[src/rtl/clk_period_meter.sv]
// -----------------------------------------------------------------------------
// clk_period_meter
//
// Measures the period and high time of a slow clock or strobe (clk_m) that is
// asynchronous to the system clock (clk_i). Both results are expressed in
// clk_i cycles. The block also reports whether the latest period lies within
// TOL cycles of the expected period, and raises a stall flag when clk_m has
// produced no rising edge for MAXCYC cycles.
//
// Parameters
//   CLKPERIOD  : clk_i period in ns
//   MAXPERIOD  : longest measurable clk_m period in ns
//   EXP_PERIOD : expected clk_m period in ns
//   TOL        : allowed |period - expected| in clk_i cycles
//   MAXCYC     : MAXPERIOD / CLKPERIOD, counter saturation value (derived)
//   CW         : width of the cycle counter and results (derived)
//
// Ports
//   clk_i    in  1  : system clock, rising edge
//   rst_n    in  1  : asynchronous active-low reset
//   en       in  1  : measurement enable, synchronous to clk_i
//   clk_m    in  1  : measured signal, asynchronous to clk_i
//   period_o out CW : last measured period in clk_i cycles
//   high_o   out CW : last measured high time in clk_i cycles
//   valid_o  out 1  : single-cycle pulse when period_o/high_o update
//   match_o  out 1  : last period within tolerance of the expected period
//   stall_o  out 1  : no clk_m rising edge seen for MAXCYC cycles
// -----------------------------------------------------------------------------
module clk_period_meter #(
  parameter  int CLKPERIOD  = 10,
  parameter  int MAXPERIOD  = 10240,
  parameter  int EXP_PERIOD = 1020,
  parameter  int TOL        = 2,
  localparam int MAXCYC     = MAXPERIOD / CLKPERIOD,
  localparam int CW         = $clog2(MAXCYC + 1)
) (
  input  logic          clk_i,
  input  logic          rst_n,
  input  logic          en,
  input  logic          clk_m,
  output logic [CW-1:0] period_o,
  output logic [CW-1:0] high_o,
  output logic          valid_o,
  output logic          match_o,
  output logic          stall_o
);

  localparam int EXPCYC = EXP_PERIOD / CLKPERIOD;

  // Constants sized to the datapath so comparisons need no width juggling.
  // The tolerance arithmetic is carried one bit wider than the counter so the
  // absolute difference can never wrap.
  localparam logic [CW-1:0] MAXCYC_V = MAXCYC[CW-1:0];
  localparam logic [CW:0]   EXPCYC_W = EXPCYC[CW:0];
  localparam logic [CW:0]   TOL_W    = TOL[CW:0];

  typedef enum logic [1:0] {
    IDLE = 2'd0,
    ARM  = 2'd1,
    MEAS = 2'd2
  } state_t;

  // Counter increment that sticks at MAXCYC instead of rolling over.
  function automatic logic [CW-1:0] sat_inc(input logic [CW-1:0] v);
    return (v == MAXCYC_V) ? v : v + CW'(1);
  endfunction

  // |v - EXPCYC| <= TOL, evaluated unsigned in CW+1 bits.
  function automatic logic in_tol(input logic [CW-1:0] v);
    logic [CW:0] ext;
    logic [CW:0] diff;
    ext  = {1'b0, v};
    diff = (ext >= EXPCYC_W) ? (ext - EXPCYC_W) : (EXPCYC_W - ext);
    return (diff <= TOL_W);
  endfunction

  // ---------------------------------------------------------------------------
  // Stage p0..p2: two-flop synchronizer (s1_p0, s2_p1) plus a delay flop
  // (s3_p2) for edge detection. Runs whenever reset is released, independent
  // of en, so edge history is already valid the moment measurement starts.
  // ---------------------------------------------------------------------------
  logic s1_p0;
  logic s2_p1;
  logic s3_p2;

  always_ff @(posedge clk_i or negedge rst_n) begin
    if (!rst_n) begin
      s1_p0 <= 1'b0;
      s2_p1 <= 1'b0;
      s3_p2 <= 1'b0;
    end else begin
      s1_p0 <= clk_m;
      s2_p1 <= s1_p0;
      s3_p2 <= s2_p1;
    end
  end

  logic rise;
  logic fall;

  assign rise = s2_p1 & ~s3_p2;
  assign fall = ~s2_p1 & s3_p2;

  // ---------------------------------------------------------------------------
  // Measurement FSM, cycle counter, high-time capture and registered outputs.
  //
  // IDLE : en low or just raised; counter held at 0.
  // ARM  : waiting for a reference rising edge. The first rise only starts a
  //        period (the partial period before it is meaningless). Stall is
  //        flagged if the counter saturates while waiting.
  // MEAS : each rise closes a period and publishes it. If the counter
  //        saturates first, clk_m is treated as stopped and the FSM falls
  //        back to ARM so the next rise again only re-references.
  // ---------------------------------------------------------------------------
  state_t        state;
  logic [CW-1:0] cnt;
  logic [CW-1:0] hcap;

  always_ff @(posedge clk_i or negedge rst_n) begin
    if (!rst_n) begin
      state    <= IDLE;
      cnt      <= '0;
      hcap     <= '0;
      period_o <= '0;
      high_o   <= '0;
      valid_o  <= 1'b0;
      match_o  <= 1'b0;
      stall_o  <= 1'b0;
    end else begin
      valid_o <= 1'b0;

      if (!en) begin
        // Disabling discards any period in progress; the last published
        // period_o/high_o stay visible for debug.
        state   <= IDLE;
        cnt     <= '0;
        match_o <= 1'b0;
        stall_o <= 1'b0;
      end else begin
        unique case (state)
          IDLE: begin
            state <= ARM;
            cnt   <= '0;
          end

          ARM: begin
            if (rise) begin
              state <= MEAS;
              cnt   <= CW'(1);
            end else begin
              cnt <= sat_inc(cnt);
              if (cnt == MAXCYC_V) begin
                stall_o <= 1'b1;
              end
            end
          end

          MEAS: begin
            // cnt at the falling edge equals the high time, since the
            // counter was loaded with 1 on the rise that started the period.
            if (fall) begin
              hcap <= cnt;
            end

            // A rise coinciding with saturation is still a valid period of
            // exactly MAXCYC, so the rise is checked first.
            if (rise) begin
              period_o <= cnt;
              high_o   <= hcap;
              valid_o  <= 1'b1;
              match_o  <= in_tol(cnt);
              stall_o  <= 1'b0;
              cnt      <= CW'(1);
            end else if (cnt == MAXCYC_V) begin
              stall_o <= 1'b1;
              match_o <= 1'b0;
              state   <= ARM;
            end else begin
              cnt <= sat_inc(cnt);
            end
          end

          default: begin
            state <= IDLE;
            cnt   <= '0;
          end
        endcase
      end
    end
  end

endmodule

[config.mk]
export PLATFORM = asap7
export DESIGN_NAME = clk_period_meter
export DESIGN_NICKNAME = d
export VERILOG_FILES = /design/src/rtl/clk_period_meter.sv
export SDC_FILE = /design/constraint.sdc
export NUM_CORES = 1
export LEC_CHECK = 0
export BUFFER_PORTS_ARGS = -buffer_cell BUFx4_ASAP7_75t_R
export CAP_MARGIN = 30
export CORE_ASPECT_RATIO = 1.25
export CORE_MARGIN = 1.5
export CORE_UTILIZATION = 35
export CORNER = BC
export DETAILED_ROUTE_END_ITERATION = 10
export SLEW_MARGIN = 20
export SYNTH_ARGS = -nofsm -noshare
export SYNTH_HDL_FRONTEND = slang
export SYNTH_SLANG_ARGS = --single-unit
[constraint.sdc]
# times in ps, capacitances in fF
create_clock -name clk_i -period 590 [get_ports clk_i]
set_clock_uncertainty 10 [all_clocks]
set_input_delay 29.5 -clock clk_i [delete_from_list [all_inputs] [get_ports clk_i]]
set_output_delay 29.5 -clock clk_i [all_outputs]
set_load 1 [all_outputs]
==> results of run 1 <==
## report_power, final
part	switching [W]	internal [W]	leakage [nW]
Combinational	0.0000576	0.0000979	14.4
Sequential	0.0000220	0.000178	5.86
Clock	0.0000441	0.0000252	0.571
Total	0.000124	0.000301	20.8
## logic make-up (layout without fill, tap and decap cells)
family | Yosys count | in the layout | share of synthesized area, %
DFF | 52 | 52 | 52.8
buffers and inverters | 54 | 79 | 7.89
AOI/OAI and AO/OA | 57 | 57 | 16.4
other | 1 | 52 | 0.117
xor gates and xnor gates | 4 | 4 | 1.76
and+or+nand+nor | 86 | 86 | 21.1
## sequential cells by signal, indices dropped and copies added (netlist names)
register	count
hcap	11
s1_p0	1
match_o	1
cnt	11
stall_o	1
valid_o	1
state	2
period_o	11
s3_p2	1
s2_p1	1
high_o	11
## final cells by class
type	instances	area share, %
clock buffer	6	1.30
clock inverter	2	0.423
inverter	37	3.62
multi-input combinational	147	32.7
sequential	52	44.0
tap	84	5.47
tie	52	5.08
timing repair buffer	34	7.39
## cell usage in the layout, fill, tap and decap left out, types with 3 or more instances in the layout
cell type / instances
AND3x1: 14
OR3x1: 5
AND4x1: 6
NOR2x1: 4
DFFASRHQNx1: 52
TIEHIx1: 52
OR2x2: 3
NAND2x1: 36
INVx1: 37
BUFx2: 6
AO21x1: 8
OA21x2: 37
AND2x2: 11
AOI21x1: 5
BUFx4: 33
## through the flow
stage	power [W]	std cells	hold WS, ps	cell area [um2]
6_report	0.000425	414	0.538	44.8
5_1_grt	0.000441	414	0.464	44.8
4_1_cts	0.000430	414	1.71	44.8
3_5_place_dp	0.000361	401	21.3	43.6
3_3_place_gp	0.000360	401	21.1	43.6
2_1_floorplan	0.000298	305	2.60	39.6
## what timing repair did
item,in CTS,in global routing
hold buffers,5,0
endpoints found under the setup margin,0,0
hold endpoints to repair,54,0
## layer usage
layer  track usage (%)  part of all wire (%)  up-vias
M7                   0                     0        -
M6                   0                     0        0
M5                1.53                   2.9        0
M4                1.39                   5.8       22
M3                9.51                    52       94
M2                9.54                    40     1293
M1                   -                     -      912
## worst reg2reg max path: cells and delay by family, from the launching register on
kind / cells / stage delay [ps]
xor+xnor: 1 / 25
flops: 1 / 74
simple gates: 4 / 119
## how the worst min path moves through the flow
stage / to / startpoint
3_3_place_gp: s2_p1$_DFF_PN0_ / s1_p0$_DFF_PN0_
3_5_place_dp: s2_p1$_DFF_PN0_ / s1_p0$_DFF_PN0_
4_1_cts: high_o[9]$_DFFE_PN0P_ / rst_n
5_1_grt: high_o[8]$_DFFE_PN0P_ / rst_n
6_report: valid_o$_DFF_PN0_ / rst_n
2_1_floorplan: cnt[0]$_DFFE_PN0P_ / rst_n
==> flow_metrics.tcl, run 1 <==
set metrics [dict create \
    status "complete, no violations" \
    crit_family "simple AND/OR/NAND/NOR gates" \
    slew_headroom_pct 63.2 \
    drt-total-wl_um 625 \
    grt_first_pass_wirelength_um 1050 \
    seq_area_um2 19.7 \
    crit_path_cell_trace "OR5x1 -> OR3x1 -> OR2x2 -> XOR2x2 -> AND2x2" \
    grt.overflow.total 0 \
    nets 333 \
    cp.arrival_ps 262 \
    grt_usage_pct 4.53 \
    min_path_type "input port to async pin" \
    wl_m4_um 36 \
    dieArea_um2 178 \
    diodes 0 \
    drtIter0Drc 29 \
    multiInputGateArea_um2 14.6 \
    timing.fmax_ghz 4.16 \
    synth_seq_cells 52 \
    die_x_um 12.2 \
    ant_nets 0 \
    crit_path_end "cnt[8]$_DFFE_PN0P_" \
    fin_setup_tns_ps 0 \
    maxCapViolations 0 \
    critical_path.startpoint "cnt[1]$_DFFE_PN0P_" \
    powerDensity_nw_per_um2 9490 \
    setup_slack_ps 350 \
    r2r-start "cnt[1]$_DFFE_PN0P_" \
    min_period_ps 240 \
    portBuffers 28 \
    firstDrtPassIters 3 \
    synth_warnings 1 \
    period_share_pct 40.7 \
    htreeDepth 2 \
    finalHoldViolations 0 \
    path_clk_slew_ps 22 \
    r2r.worst_path.cells 5 \
    drive_above_1_share_pct 30.3 \
    post-cts-setup-buffers 0 \
    clk_latency_ps 44 \
    place_congestion 0.517 \
    p_leak_nw 20.8 \
    rrSetupSlack_ps 350 \
    yosys-top-cells-area "DFFASRHQNx1, OA21x2, NAND2x1" \
    synthTopCellsByCount "DFFASRHQNx1, INVx1, OA21x2" \
    ys_types 28 \
    synth_top_area_cell "DFFASRHQNx1" \
    clk_path_buf_depth 2 \
    wl_per_cell_um 1.51 \
    crit_fanout 12 \
    worst_ep_required_time_ps 612 \
    viasPerCell 5.61 \
    drc_errors 0 \
    cts_tree "done" \
    r2r-end "cnt[8]$_DFFE_PN0P_" \
    synth_area_per_cell_um2 0.147 \
    synth_top_area_share_pct 52.8 \
    coreArea_um2 104 \
    fillers 542 \
    num_rows 42 \
    die-height_um 14.5 \
    area_growth_syn_to_layout_pct 19.9 \
    m3_length_um 322 \
    endpoint_kind "flip-flop" \
    ioPinCount 29 \
    post_cts_resized 0 \
    netlist_instances 254 \
    wl_m2_um 247 \
    place_hpwl_um 443 \
    cpPeakStageDelay_ps 74 \
    cp.depth 5 \
    synth-async-reset-ratio_pct 100 \
    yosysMostFrequentCell "DFFASRHQNx1" \
    clockRootBuffer "BUFx4" \
    dpl_worst_slack_ps 354 \
    grt_max_degree 53 \
    rsz0062_at_grt "no" \
    crit_path_start_kind "flip-flop" \
    grt_pass1_vias 2177 \
    worst-slew-pin-transition_ps 118 \
    setup_viol 0 \
    final_max_slew_viol_count 0 \
    synth_top_flop_cell "DFFASRHQNx1" \
    yosysSeqAreaShare_pct 52.8 \
    start_util_pct 35.9 \
    numClockSinks 52 \
    critPathBufInv 0 \
    synth_area_um2 37.3 \
    utilization_pct 43.0 \
    cp_slowest_cell "DFFASRHQNx1" \
    numCtsBuffers 5 \
    vias 2321 \
    ir_drop_mv 2.75 \
    worstSetupPathType "flip-flop to flip-flop" \
]
No activity file was read; power rests on OpenSTA's default activity.
==> run 2: changes to the inputs <==
==> constraint.sdc (replaced) <==
# times in ps, capacitances in fF
create_clock -name clk_i -period 244 [get_ports clk_i]
set_clock_uncertainty 10 [all_clocks]
set_input_delay 12.2 -clock clk_i [delete_from_list [all_inputs] [get_ports clk_i]]
set_output_delay 12.2 -clock clk_i [all_outputs]
set_load 1 [all_outputs]
==> run 2 against run 1 <==
- clock power rose to 3.1 times the previous value
- die area unchanged
- sequential power up 140%
- via count up 1.8%
- critical endpoint is now match_o$_DFFE_PN0P_
- critical path type unchanged
- sequential cell count unchanged
- register-to-register slack worse by 330 ps
==> flow_metrics.tcl, run 2 (synthesis gave the netlist of run 1 again) <==
set metrics [dict create \
    status "complete, no violations" \
    viasPerCell 5.51 \
    worst-slew-pin-transition_ps 185 \
    ant_nets 0 \
    wl_per_cell_um 1.48 \
    rrSetupSlack_ps 20 \
    timing.fmax_ghz 4.46 \
    htreeDepth 2 \
    place_hpwl_um 462 \
    grt_usage_pct 4.53 \
    rsz0062_at_grt "no" \
    fillers 568 \
    firstDrtPassIters 2 \
    numClockSinks 52 \
    diodes 0 \
    drtIter0Drc 73 \
    p_leak_nw 23.3 \
    crit_path_end "match_o$_DFFE_PN0P_" \
    slew_headroom_pct 42.2 \
    cp.arrival_ps 246 \
    hold_slack_ps 7.78 \
    cpPeakStageDelay_ps 59 \
    seq_area_um2 19.7 \
    nets 348 \
    drc_errors 0 \
    crit_family "simple AND/OR/NAND/NOR gates" \
    r2r-start "cnt[2]$_DFFE_PN0P_" \
    clk_path_buf_depth 2 \
    period_share_pct 91.9 \
    portBuffers 28 \
    critPathBufInv 1 \
    drive_above_1_share_pct 33.3 \
    min_path_type "input port to flip-flop" \
    endpoint_kind "flip-flop" \
    clk_latency_ps 44 \
    start_util_pct 35.9 \
    powerDensity_nw_per_um2 23200 \
    fin_setup_tns_ps 0 \
    die_x_um 12.2 \
    maxCapViolations 0 \
    ctsHoldBuffers 9 \
    coreArea_um2 104 \
    clockRootBuffer "BUFx4" \
    vias 2363 \
    setup_viol 0 \
    place_congestion 0.497 \
    post-cts-setup-buffers 0 \
    cp_slowest_cell "DFFASRHQNx1" \
    die-height_um 14.5 \
    most-common-layout-cells "DFFASRHQNx1, TIEHIx1, INVx1, OA21x2, NAND2x1" \
    drt-total-wl_um 635 \
    grt_max_degree 53 \
    cts_tree "done" \
    ioPinCount 29 \
    final_max_slew_viol_count 0 \
    r2r.worst_path.cells 6 \
    path_clk_slew_ps 22 \
    crit_path_cell_trace "BUFx6f -> AND4x1 -> AND5x1 -> OA21x2 -> OA221x2 -> AO21x1" \
    critical_path.startpoint "cnt[2]$_DFFE_PN0P_" \
    finalHoldViolations 0 \
    worstSetupPathType "flip-flop to flip-flop" \
    multiInputGateArea_um2 14.6 \
    grt.overflow.total 0 \
    cp.depth 6 \
    numCtsBuffers 5 \
    min_period_ps 224 \
    grt_first_pass_wirelength_um 1060 \
    dieArea_um2 178 \
    r2r-end "match_o$_DFFE_PN0P_" \
    ir_drop_mv 6.83 \
    num_rows 42 \
    crit_fanout 6 \
    post_cts_resized 0 \
    grt_pass1_vias 2185 \
    crit_path_start_kind "flip-flop" \
    area_growth_syn_to_layout_pct 24.4 \
    worst_ep_required_time_ps 266 \
]
## run 2: cell types whose count changed in the layout (fill, tap and decap cells not counted)
cell,delta
BUFx12,+2
BUFx2,+3
BUFx3,+9
BUFx6f,+2
INVx4,-1
## run 2: stage by stage
step	cell area, um2	worst slack (ps)	total power [W]	std cells	util (%)
floorplan	39.6	32.3	0.000721	305	-
global placement	44.7	26.2	0.000874	412	42.9
detailed placement	44.7	24.2	0.000876	412	42.9
CTS	46.4	20.9	0.00109	429	44.6
global route	46.4	16.9	0.00112	429	44.6
finish	46.4	19.8	0.00108	429	44.6
## run 2: metal layers
metal  GRT usage (%)  routed length [um]
M2              10.1                 251
M3              9.29                 326
M4              1.45                  45
M5              1.17                  12
M6                 0                   0
M7                 0                   0
## run 2: layout make-up
class / instances / share of cell area, %
Clock inverter: 1 / 0.220
Sequential cell: 52 / 42.4
Inverter: 37 / 3.49
Timing Repair Buffer: 49 / 10.1
Clock buffer: 7 / 2.10
Tie cell: 52 / 4.90
Tap cell: 84 / 5.27
Multi-Input combinational cell: 147 / 31.5
## run 2: report_power, final
group          leakage [nW]  switching (W)  internal, W  total, W
clock                 0.919       0.000106     0.000108  0.000214
combinational          16.5       0.000143     0.000240  0.000384
sequential             5.86      0.0000500     0.000430  0.000480
total                  23.3       0.000300     0.000779   0.00108
## run 2: how the worst min path moves through the flow
stage / from / endpoint / slack (ps) / depth (start not counted)
global placement: clk_m / s1_p0$_DFF_PN0_ / 8 / 1
global route: clk_m / s1_p0$_DFF_PN0_ / 7 / 5
finish: clk_m / s1_p0$_DFF_PN0_ / 8 / 5
CTS: clk_m / s1_p0$_DFF_PN0_ / 6 / 5
floorplan: rst_n / cnt[0]$_DFFE_PN0P_ / -15 / 0
detailed placement: clk_m / s1_p0$_DFF_PN0_ / 9 / 1
## run 2: worst register-to-register path, stage delays in order (launching register included)
cell and delay (ps):
DFFASRHQNx1 59, BUFx6f 20, AND4x1 26, AND5x1 42, OA21x2 25, OA221x2 16
AO21x1 13
==> run 3: changes to the inputs <==
--- a/config.mk
+++ b/config.mk
@@ -8,10 +8,10 @@
 export BUFFER_PORTS_ARGS = -buffer_cell BUFx4_ASAP7_75t_R
 export CAP_MARGIN = 30
 export CORE_ASPECT_RATIO = 1.25
-export CORE_MARGIN = 1.5
 export CORE_UTILIZATION = 35
 export CORNER = BC
 export DETAILED_ROUTE_END_ITERATION = 10
+export RECOVER_POWER = 100
 export SLEW_MARGIN = 20
 export SYNTH_ARGS = -nofsm -noshare
 export SYNTH_HDL_FRONTEND = slang
==> run 3 against run 2 <==
- maximum frequency is 1.5% higher
- total power is 4.4% lower
- core utilization is 0.46 points lower
- critical endpoint unchanged
==> flow_metrics.tcl, run 3 (synthesis gave the netlist of run 1 again) <==
set metrics [dict create \
    internal-power_w 0.000731 \
    period_share_pct 90.5 \
    nets 347 \
    path_clk_slew_ps 22 \
    worst-slew-pin-transition_ps 178 \
    swShare_pct 29.2 \
    diodes 0 \
    num_rows 42 \
    viasPerCell 5.58 \
    grt_usage_pct 5.40 \
    final_max_slew_viol_count 0 \
    ioPinCount 29 \
    min_path_type "input port to flip-flop" \
    ir_drop_mv 6.31 \
    start_util_pct 35.9 \
    worst_ep_required_time_ps 266 \
    m3_length_um 324 \
    slew_headroom_pct 44.3 \
    wl_m2_um 247 \
    powerDensity_nw_per_um2 22400 \
    most-common-layout-cells "DFFASRHQNx1, TIEHIx1, INVx1, OA21x2, NAND2x1" \
    post_cts_resized 0 \
    coreArea_um2 104 \
    clk_path_buf_depth 2 \
    switching_power_w 0.000301 \
    drc_errors 0 \
    fin_setup_tns_ps 0 \
    dp_cells 411 \
    grt_max_degree 53 \
    rsz0062_at_grt "no" \
    numCtsBuffers 5 \
    crit_path_cell_trace "BUFx2 -> AND4x1 -> AND5x1 -> OA21x2 -> OA221x2 -> AO21x1" \
    clockRootBuffer "BUFx4" \
    drtIter0Drc 83 \
    status "complete, no violations" \
    setup_viol 0 \
    seqPwrFrac_pct 46.5 \
    ant_nets 0 \
    grt_first_pass_wirelength_um 1060 \
    wl_per_cell_um 1.46 \
    place_congestion 0.505 \
    min_period_ps 221 \
    dpl_worst_slack_ps 32.3 \
    grt_pass1_vias 2358 \
    endpoint_kind "flip-flop" \
    cts_tree "done" \
    cp.arrival_ps 243 \
    firstDrtPassIters 4 \
    maxCapViolations 0 \
    portBuffers 28 \
    vias 2389 \
    cpPeakStageDelay_ps 44 \
    timing.fmax_ghz 4.53 \
    worstSetupPathType "flip-flop to flip-flop" \
    area_growth_syn_to_layout_pct 23.1 \
    crit_fanout 11 \
    dieArea_um2 152 \
    cp_slowest_cell "DFFASRHQNx1" \
    die_x_um 11.2 \
    setup_slack_ps 23.1 \
    finalHoldViolations 0 \
    grt.overflow.total 0 \
    comb_power_share_pct 37.1 \
    wl_m4_um 35 \
    p_leak_nw 22.5 \
    crit_path_start_kind "flip-flop" \
    die-height_um 13.5 \
    drt-total-wl_um 626 \
    utilization_pct 44.1 \
    numClockSinks 52 \
    place_hpwl_um 444 \
    clk_latency_ps 44 \
    drive_above_1_share_pct 33.1 \
    htreeDepth 2 \
    fin_cells 428 \
    pwr-share-clk_pct 16.4 \
]
[run 3: changes by cell type in the layout (fill, tap and decap cells not counted), sizes merged]
| cell | previous run | this run |
|---|---|---|
| BUF | 56 | 54 |
| INV | 38 | 39 |
[run 3: critical path: cells and delay by family, from the launching register on]
family / cells / cell delay (ps)
compound gates: 3 / 54
simple gates: 2 / 72
buf+inv: 1 / 28
flops: 1 / 44
[run 3: timing repair]
action,in CTS,in global routing
endpoints found under the setup margin,0,0
hold buffers,8,1
setup buffers,0,0
endpoints found under the hold margin,58,1
[run 3: worst paths after layout]
kind / start / end / slack, ps / cells after the start
setup / recovery: cnt[1]$_DFFE_PN0P_ / match_o$_DFFE_PN0P_ / 23 / 6
max in group asynchronous: rst_n / cnt[7]$_DFFE_PN0P_ / 172 / 3
min in group asynchronous: rst_n / period_o[3]$_DFFE_PN0P_ / 17 / 3
hold reg to reg: s1_p0$_DFF_PN0_ / s2_p1$_DFF_PN0_ / 21 / 1
hold / removal: clk_m / s1_p0$_DFF_PN0_ / 7 / 5
setup reg to reg: cnt[1]$_DFFE_PN0P_ / match_o$_DFFE_PN0P_ / 23 / 6
[run 3: final cells by class]
class / count / area [um2]
Clock buffer: 6 / 0.583
Tap cell: 84 / 2.45
Tie cell: 52 / 2.27
Multi-Input combinational cell: 147 / 14.6
Timing Repair Buffer: 48 / 4.51
Sequential cell: 52 / 19.7
Clock inverter: 2 / 0.190
Fill cell: 546 / 58.1
Inverter: 37 / 1.62
[run 3: through the flow]
stage / hold slack, ps / power (W) / area [um2]
detailed placement: 8.50 / 0.000874 / 44.6
global placement: 8.46 / 0.000872 / 44.6
global route: 6.52 / 0.00107 / 46.0
CTS: 0.0468 / 0.00104 / 45.9
finish: 6.98 / 0.00103 / 46.0
floorplan: -14.7 / 0.000721 / 39.6
[run 3: power groups by stage]
stage | logic, W | registers (W) | clock network (W)
after floorplan | 0.000236 | 0.000485 | 0
after global placement | 0.000382 | 0.000489 | 0
after detailed placement | 0.000384 | 0.000490 | 0
after CTS | 0.000388 | 0.000481 | 0.000173
after global routing | 0.000404 | 0.000486 | 0.000181
final | 0.000383 | 0.000480 | 0.000169
[run 3: layer usage]
layer / global-route usage (%) / vias up
M3: 11.4 / 67
M2: 11.4 / 1362
M1: - / 939
M6: 0 / 0
M7: 0 / -
M5: 1.87 / 2
M4: 1.59 / 19
